## src/rtl/sa_pe_sequencer_if.sv

```systemverilog
// Handshake and PE-side bundle for sa_pe_sequencer.
// master: job/operand/result environment (fetch FIFOs, result sink, PE o_c).
// slave : the sequencer itself.
// Optional perf counter signals exist only when SA_PE_SEQ_PERF_CNT_EN is defined.
interface sa_pe_sequencer_if #(
  parameter int IA_W = 16,
  parameter int IB_W = 16,
  parameter int OC_W = 32,
  parameter int K_W  = 16
);
  // job control
  logic            i_start;
  logic [K_W-1:0]  i_k_len;
  logic            o_busy;
  logic            o_done;
  // operand stream
  logic            i_op_valid;
  logic            o_op_ready;
  logic [IA_W-1:0] i_op_a;
  logic [IB_W-1:0] i_op_b;
  // PE connection
  logic [IA_W-1:0] o_pe_a;
  logic [IB_W-1:0] o_pe_b;
  logic            o_pe_reg_clear;
  logic            o_pe_pipeline_en;
  logic [OC_W-1:0] i_pe_c;
  // result stream
  logic            o_res_valid;
  logic            i_res_ready;
  logic [OC_W-1:0] o_res_data;
`ifdef SA_PE_SEQ_PERF_CNT_EN
  logic [31:0]     o_busy_cycles;
  logic [31:0]     o_stall_cycles;
`endif

  modport master (
    output i_start, i_k_len, i_op_valid, i_op_a, i_op_b, i_pe_c, i_res_ready,
`ifdef SA_PE_SEQ_PERF_CNT_EN
    input  o_busy_cycles, o_stall_cycles,
`endif
    input  o_busy, o_done, o_op_ready, o_pe_a, o_pe_b, o_pe_reg_clear,
           o_pe_pipeline_en, o_res_valid, o_res_data
  );

  modport slave (
    input  i_start, i_k_len, i_op_valid, i_op_a, i_op_b, i_pe_c, i_res_ready,
`ifdef SA_PE_SEQ_PERF_CNT_EN
    output o_busy_cycles, o_stall_cycles,
`endif
    output o_busy, o_done, o_op_ready, o_pe_a, o_pe_b, o_pe_reg_clear,
           o_pe_pipeline_en, o_res_valid, o_res_data
  );
endinterface

```

## src/rtl/sa_pe_sequencer.sv

```systemverilog
// Job sequencer for one output-stationary processing element.
// Per job: clear the PE accumulator, stream K operand pairs, flush the PE
// MAC pipeline for PE_LAT cycles, then hand out the accumulated result.
// Define SA_PE_SEQ_PERF_CNT_EN to add busy/stall cycle counters.
module sa_pe_sequencer #(
  parameter int IA_W   = 16,
  parameter int IB_W   = 16,
  parameter int OC_W   = 32,
  parameter int K_W    = 16,
  parameter int PE_LAT = 4
) (
  input logic               i_clk,
  input logic               i_rst,
  sa_pe_sequencer_if.slave  bus
);

  typedef enum logic [2:0] {
    IDLE  = 3'd0,
    CLEAR = 3'd1,
    FEED  = 3'd2,
    FLUSH = 3'd3,
    DRAIN = 3'd4
  } state_t;

  localparam int FL_W = (PE_LAT > 1) ? $clog2(PE_LAT) : 1;
  localparam logic [FL_W-1:0] FLUSH_LAST = FL_W'(PE_LAT - 1);

  state_t            state_reg;
  logic [K_W-1:0]    k_reg;
  logic [K_W-1:0]    cnt_reg;
  logic [FL_W-1:0]   flush_cnt_reg;
  logic              busy_reg;
  logic              done_reg;
  logic              op_ready_reg;
  logic              clear_reg;
  logic              force_en_reg;   // PE enable independent of operands (CLEAR/FLUSH)
  logic              res_valid_reg;
  logic [OC_W-1:0]   res_data_reg;
  logic              op_fire;

  // An operand pair moves only on a real handshake; otherwise the PE is
  // frozen so no zero bubble enters the accumulation.
  assign op_fire = op_ready_reg & bus.i_op_valid;

  // Sequencer FSM with registered control outputs decoded from the next state.
  always_ff @(posedge i_clk or posedge i_rst) begin
    if (i_rst) begin
      state_reg     <= IDLE;
      k_reg         <= '0;
      cnt_reg       <= '0;
      flush_cnt_reg <= '0;
      busy_reg      <= 1'b0;
      done_reg      <= 1'b0;
      op_ready_reg  <= 1'b0;
      clear_reg     <= 1'b0;
      force_en_reg  <= 1'b0;
      res_valid_reg <= 1'b0;
      res_data_reg  <= '0;
    end else begin
      done_reg <= 1'b0;
      case (state_reg)
        IDLE: begin
          if (bus.i_start) begin
            k_reg        <= bus.i_k_len;
            cnt_reg      <= '0;
            busy_reg     <= 1'b1;
            clear_reg    <= 1'b1;
            force_en_reg <= 1'b1;
            state_reg    <= CLEAR;
          end
        end
        CLEAR: begin
          clear_reg     <= 1'b0;
          flush_cnt_reg <= '0;
          if (k_reg == '0) begin
            force_en_reg <= 1'b1;
            state_reg    <= FLUSH;
          end else begin
            force_en_reg <= 1'b0;
            op_ready_reg <= 1'b1;
            state_reg    <= FEED;
          end
        end
        FEED: begin
          if (op_fire) begin
            cnt_reg <= cnt_reg + K_W'(1);
            // k_reg is non-zero here, so k_reg-1 cannot underflow
            if (cnt_reg == k_reg - K_W'(1)) begin
              op_ready_reg  <= 1'b0;
              force_en_reg  <= 1'b1;
              flush_cnt_reg <= '0;
              state_reg     <= FLUSH;
            end
          end
        end
        FLUSH: begin
          if (flush_cnt_reg == FLUSH_LAST) begin
            force_en_reg <= 1'b0;
            state_reg    <= DRAIN;
          end else begin
            flush_cnt_reg <= flush_cnt_reg + FL_W'(1);
          end
        end
        DRAIN: begin
          // First DRAIN cycle captures the settled accumulator; afterwards the
          // result is held until the sink takes it.
          if (!res_valid_reg) begin
            res_data_reg  <= bus.i_pe_c;
            res_valid_reg <= 1'b1;
          end else if (bus.i_res_ready) begin
            res_valid_reg <= 1'b0;
            done_reg      <= 1'b1;
            busy_reg      <= 1'b0;
            state_reg     <= IDLE;
          end
        end
        default: begin
          state_reg    <= IDLE;
          busy_reg     <= 1'b0;
          op_ready_reg <= 1'b0;
          clear_reg    <= 1'b0;
          force_en_reg <= 1'b0;
        end
      endcase
    end
  end

  assign bus.o_busy           = busy_reg;
  assign bus.o_done           = done_reg;
  assign bus.o_op_ready       = op_ready_reg;
  assign bus.o_pe_reg_clear   = clear_reg;
  assign bus.o_pe_pipeline_en = force_en_reg | op_fire;
  assign bus.o_pe_a           = op_fire ? bus.i_op_a : '0;
  assign bus.o_pe_b           = op_fire ? bus.i_op_b : '0;
  assign bus.o_res_valid      = res_valid_reg;
  assign bus.o_res_data       = res_data_reg;

`ifdef SA_PE_SEQ_PERF_CNT_EN
  logic [31:0] busy_cycles_reg;
  logic [31:0] stall_cycles_reg;

  // Saturating busy/stall counters, restarted by each accepted job.
  always_ff @(posedge i_clk or posedge i_rst) begin
    if (i_rst) begin
      busy_cycles_reg  <= '0;
      stall_cycles_reg <= '0;
    end else if (state_reg == IDLE && bus.i_start) begin
      busy_cycles_reg  <= '0;
      stall_cycles_reg <= '0;
    end else begin
      if (busy_reg && busy_cycles_reg != '1)
        busy_cycles_reg <= busy_cycles_reg + 32'd1;
      if (state_reg == FEED && !bus.i_op_valid && stall_cycles_reg != '1)
        stall_cycles_reg <= stall_cycles_reg + 32'd1;
    end
  end

  assign bus.o_busy_cycles  = busy_cycles_reg;
  assign bus.o_stall_cycles = stall_cycles_reg;
`endif

endmodule

```

## src/flat_wrapper.sv

```systemverilog
// flat-port wrapper written by rule: the top's interface ports become plain ports
module sa_pe_sequencer_flat 
#(
  parameter int IA_W   = 16,
  parameter int IB_W   = 16,
  parameter int OC_W   = 32,
  parameter int K_W    = 16,
  parameter int PE_LAT = 4
)
  (i_clk, i_rst, bus_i_start, bus_i_k_len, bus_i_op_valid, bus_i_op_a, bus_i_op_b, bus_i_pe_c, bus_i_res_ready, bus_o_busy, bus_o_done, bus_o_op_ready, bus_o_pe_a, bus_o_pe_b, bus_o_pe_reg_clear, bus_o_pe_pipeline_en, bus_o_res_valid, bus_o_res_data);
  sa_pe_sequencer_if #(.IA_W(IA_W), .IB_W(IB_W), .OC_W(OC_W), .K_W(K_W)) bus_i ();
  input logic i_clk;
  input logic i_rst;
  input wire logic [$bits(bus_i.i_start)-1:0] bus_i_start;
  input wire logic [$bits(bus_i.i_k_len)-1:0] bus_i_k_len;
  input wire logic [$bits(bus_i.i_op_valid)-1:0] bus_i_op_valid;
  input wire logic [$bits(bus_i.i_op_a)-1:0] bus_i_op_a;
  input wire logic [$bits(bus_i.i_op_b)-1:0] bus_i_op_b;
  input wire logic [$bits(bus_i.i_pe_c)-1:0] bus_i_pe_c;
  input wire logic [$bits(bus_i.i_res_ready)-1:0] bus_i_res_ready;
  output wire logic [$bits(bus_i.o_busy)-1:0] bus_o_busy;
  output wire logic [$bits(bus_i.o_done)-1:0] bus_o_done;
  output wire logic [$bits(bus_i.o_op_ready)-1:0] bus_o_op_ready;
  output wire logic [$bits(bus_i.o_pe_a)-1:0] bus_o_pe_a;
  output wire logic [$bits(bus_i.o_pe_b)-1:0] bus_o_pe_b;
  output wire logic [$bits(bus_i.o_pe_reg_clear)-1:0] bus_o_pe_reg_clear;
  output wire logic [$bits(bus_i.o_pe_pipeline_en)-1:0] bus_o_pe_pipeline_en;
  output wire logic [$bits(bus_i.o_res_valid)-1:0] bus_o_res_valid;
  output wire logic [$bits(bus_i.o_res_data)-1:0] bus_o_res_data;
  assign bus_i.i_start = bus_i_start;
  assign bus_i.i_k_len = bus_i_k_len;
  assign bus_i.i_op_valid = bus_i_op_valid;
  assign bus_i.i_op_a = bus_i_op_a;
  assign bus_i.i_op_b = bus_i_op_b;
  assign bus_i.i_pe_c = bus_i_pe_c;
  assign bus_i.i_res_ready = bus_i_res_ready;
  assign bus_o_busy = bus_i.o_busy;
  assign bus_o_done = bus_i.o_done;
  assign bus_o_op_ready = bus_i.o_op_ready;
  assign bus_o_pe_a = bus_i.o_pe_a;
  assign bus_o_pe_b = bus_i.o_pe_b;
  assign bus_o_pe_reg_clear = bus_i.o_pe_reg_clear;
  assign bus_o_pe_pipeline_en = bus_i.o_pe_pipeline_en;
  assign bus_o_res_valid = bus_i.o_res_valid;
  assign bus_o_res_data = bus_i.o_res_data;
  sa_pe_sequencer #(.IA_W(IA_W), .IB_W(IB_W), .OC_W(OC_W), .K_W(K_W), .PE_LAT(PE_LAT)) u_core (.i_clk(i_clk), .i_rst(i_rst), .bus(bus_i));
endmodule
```

## config.mk

```make
export PLATFORM = asap7
export DESIGN_NAME = sa_pe_sequencer_flat
export DESIGN_NICKNAME = d
export VERILOG_FILES = /design/src/rtl/sa_pe_sequencer_if.sv /design/src/rtl/sa_pe_sequencer.sv /design/src/flat_wrapper.sv
export SDC_FILE = /design/constraint.sdc
export NUM_CORES = 1
export LEC_CHECK = 0
export ABC_AREA = 1
export BUFFER_PORTS_ARGS = -buffer_cell BUFx2_ASAP7_75t_R
export CAP_MARGIN = 0
export CORE_AREA = 1 1 12.8 13
export CORNER = WC
export CTS_CLUSTER_SIZE = 16
export DETAILED_ROUTE_END_ITERATION = 12
export DIE_AREA = 0 0 13.8 14
export PLACE_DENSITY_LB_ADDON = 0.1
export SLEW_MARGIN = 20
export SYNTH_ARGS = -nofsm -noshare
export SYNTH_HDL_FRONTEND = slang
export SYNTH_SLANG_ARGS = --single-unit
```

## constraint.sdc

```tcl
# times in ps, capacitances in fF
create_clock -name i_clk -period 606 [get_ports i_clk]
set_input_delay 30.3 -clock i_clk [delete_from_list [all_inputs] [get_ports i_clk]]
set_output_delay 30.3 -clock i_clk [all_outputs]
set_load 2 [all_outputs]
```

==> results.yml <==
outcome:
  status: "finished, final reports clean"
job:
  cap_violations: 0
timing:
  drv_slew: 0
  tns_ps: 0
  final.setup_skew_ps: 6.058
  fmax_ghz: 1.821
  worst_slack_ps: 56.82
  max_slew.worst_pin.slew_ps: 209.6
  setup_viol: 0
  slew_headroom_pct: 34.49
  rsz0062_at_grt: "false"
  fin_crit_sh_pct: 90.62
  min_period_ps: 549.2
  hold_viol: 0
setup_path:
  reg2reg_slack_ps: 57
  r2r_cells: 12
  r2r-start: "u_core.k_reg[2]"
  crit_path_max_fanout: 9
  r2r-end: "u_core.flush_cnt_reg[0]"
  crit_path_end_kind: "flip-flop"
  crit_type: "reg -> reg"
  cp.required_ps: 666
  arrival_ps: 609
  start_kind: "flip-flop"
floorplan:
  initial_core_util_pct: 49.25
  core-area_um2: 139.9
  die_w_um: 13.80
  rows: 44
  dieArea_um2: 193.2
  boundaryPins: 155
  die_y_um: 14
layout:
  drive_gt1_share_pct: 36.44
  areaGrowthSynthToFinish_pct: 31.94
  largest_reg_flops: 32
  fillCellCount: 750
  diodes: 0
  multi_input_area_um2: 34.03
  nets: 906
  ff_latch_area_um2: 28.43
clocking:
  insertion_delay_ps: 93
  cts_hold_buf: 68
  cts_tree: "built"
  clock_path_buffers: 2
  cts_sinks: 75
  numCtsBuffers: 9
  ctsResizeCount: 0
  post-cts-setup-buffers: 0
  cts_max_level: 3
  root_buffer: "BUFx4"
  clk_pin_slew_ps: 36
yosys:
  ys_async_sr_fraction_pct: 100.0
  syn_area_per_cell_um2: 0.1304
  synth_seq_cells: 75
  synth_cell_types: 30
  synth_area_leaders: "DFFASRHQNx1, AND3x1, AO21x1"
  syn_inst: 528
  yosysWarningCount: 1
  netlist_area_um2: 68.88
  ys_seq_area_share_pct: 41.28
  synth_ff_type: "DFFASRHQNx1"
  synth_top_area_cell: "DFFASRHQNx1"
  synth_common_cells: "INVx1, AND3x1, DFFASRHQNx1, AO21x1"
  synth_top_area_share_pct: 41.28
  yosysMostFrequentCell: "INVx1"
routing:
  dr_total_vias: 5532
  drtIter0Drc: 130
  routedWlPerCell_um: 1.572
  drtPass1Iterations: 4
  via_per_inst: 6.053
  ant_nets: 0
  totalWireLength_um: 1437
  drcViolationCount: 0
global_routing:
  grt_pass1_vias: 5258
  grt_usage_pct: 9.260
  grt_start_max_net_pins: 47
  grt_pass1_wl_um: 2338
  grt_overflow: 0
place:
  io_buffers: 154
  gp_congestion: 0.6038
  post-place-ws_ps: 59.65
  dp_hpwl_um: 1103
power_and_ir_drop:
  peakVddDrop_mv: 1.637
  p_per_area_mw_per_mm2: 5664
  p_leak_nw: 954.3
hold_path:
  min_path_type: "in -> async"
-- where the power goes --
part	switching (W)	internal, W
combinational	0.000151	0.000130
sequential	0.0000362	0.000127
clock	0.0000401	0.0000300
-- layout make-up --
type / instances / share of cell area (%)
clock buffers: 12 / 1.364
multi-input cells: 337 / 37.45
well taps: 88 / 2.824
inverters: 89 / 4.332
tie cells: 75 / 3.610
flip-flops and latches: 75 / 31.29
repair buffers: 234 / 18.80
clock inverters: 4 / 0.3369
-- through the flow --
step | total power (W) | utilization (%) | hold slack [ps] | area, um^2 | instances
2_1_floorplan | 0.0004062 | - | 33.06 | 72.11 | 602
3_3_place_gp | 0.0004380 | 60.33 | 62.91 | 84.37 | 830
3_5_place_dp | 0.0004413 | 60.33 | 63.02 | 84.37 | 830
4_1_cts | 0.0005181 | 64.98 | 3.573 | 90.88 | 914
5_1_grt | 0.0005385 | 64.98 | 0.4001 | 90.88 | 914
6_report | 0.0005148 | 64.98 | 5.908 | 90.88 | 914
-- placed cells by master (no fill, tap or decap), drive strengths merged, types with 2 or more instances in the layout --
master       n
AND2         9
AND3        86
AND4         2
AND5         2
AO21        58
AOI21       13
BUF        246
DFFASRHQN   75
INV         93
NAND2       52
NAND3       13
NOR2        51
OA21         5
OA211        2
OAI21       14
OR3          4
TIEHI       75
XNOR2        5
XOR2        17
-- cell families (layout without fill, tap and decap cells) --
family / count (synthesis) / count (layout) / share of synthesized area (%)
compound gates: 93 / 93 / 13.23
xor+xnor: 22 / 22 / 5.144
buf+inv: 115 / 339 / 9.251
flops: 75 / 75 / 41.28
other cells: 1 / 75 / 0.06351
simple gates: 222 / 222 / 31.03
-- per-layer routing --
metal  vias up  GRT usage [%]  wire length, um
M4         114          4.005              136
M3         318          17.91              683
M6           0              0                0
M5           0          3.941               91
M7           -              0                0
M1        2193              -                -
M2        2907          19.80              526
-- critical path: stages (launching register included) --
cell and delay [ps]:
DFFASRHQNx1 136, NAND2x1 51, NOR2x2 51, XOR2x1 55, NAND2x2 28, NAND2x1 19
NAND2x1 21, NOR2x1 21, NAND2x1 22, NOR2x1 20, AOI21x1 35, NOR2x1 33
OAI21x1 21
-- how the worst max path moves through the flow --
stage                         start                 endpoint  slack, ps
finish              u_core.k_reg[2]  u_core.flush_cnt_reg[0]         57
global route        u_core.k_reg[1]  u_core.flush_cnt_reg[0]         33
CTS                 u_core.k_reg[1]  u_core.flush_cnt_reg[1]         52
detailed placement  u_core.k_reg[2]  u_core.flush_cnt_reg[1]         60
global placement    u_core.k_reg[2]  u_core.flush_cnt_reg[0]         63
floorplan           u_core.k_reg[5]  u_core.flush_cnt_reg[0]         85
Note: power is estimated with default switching activity, not from simulation.
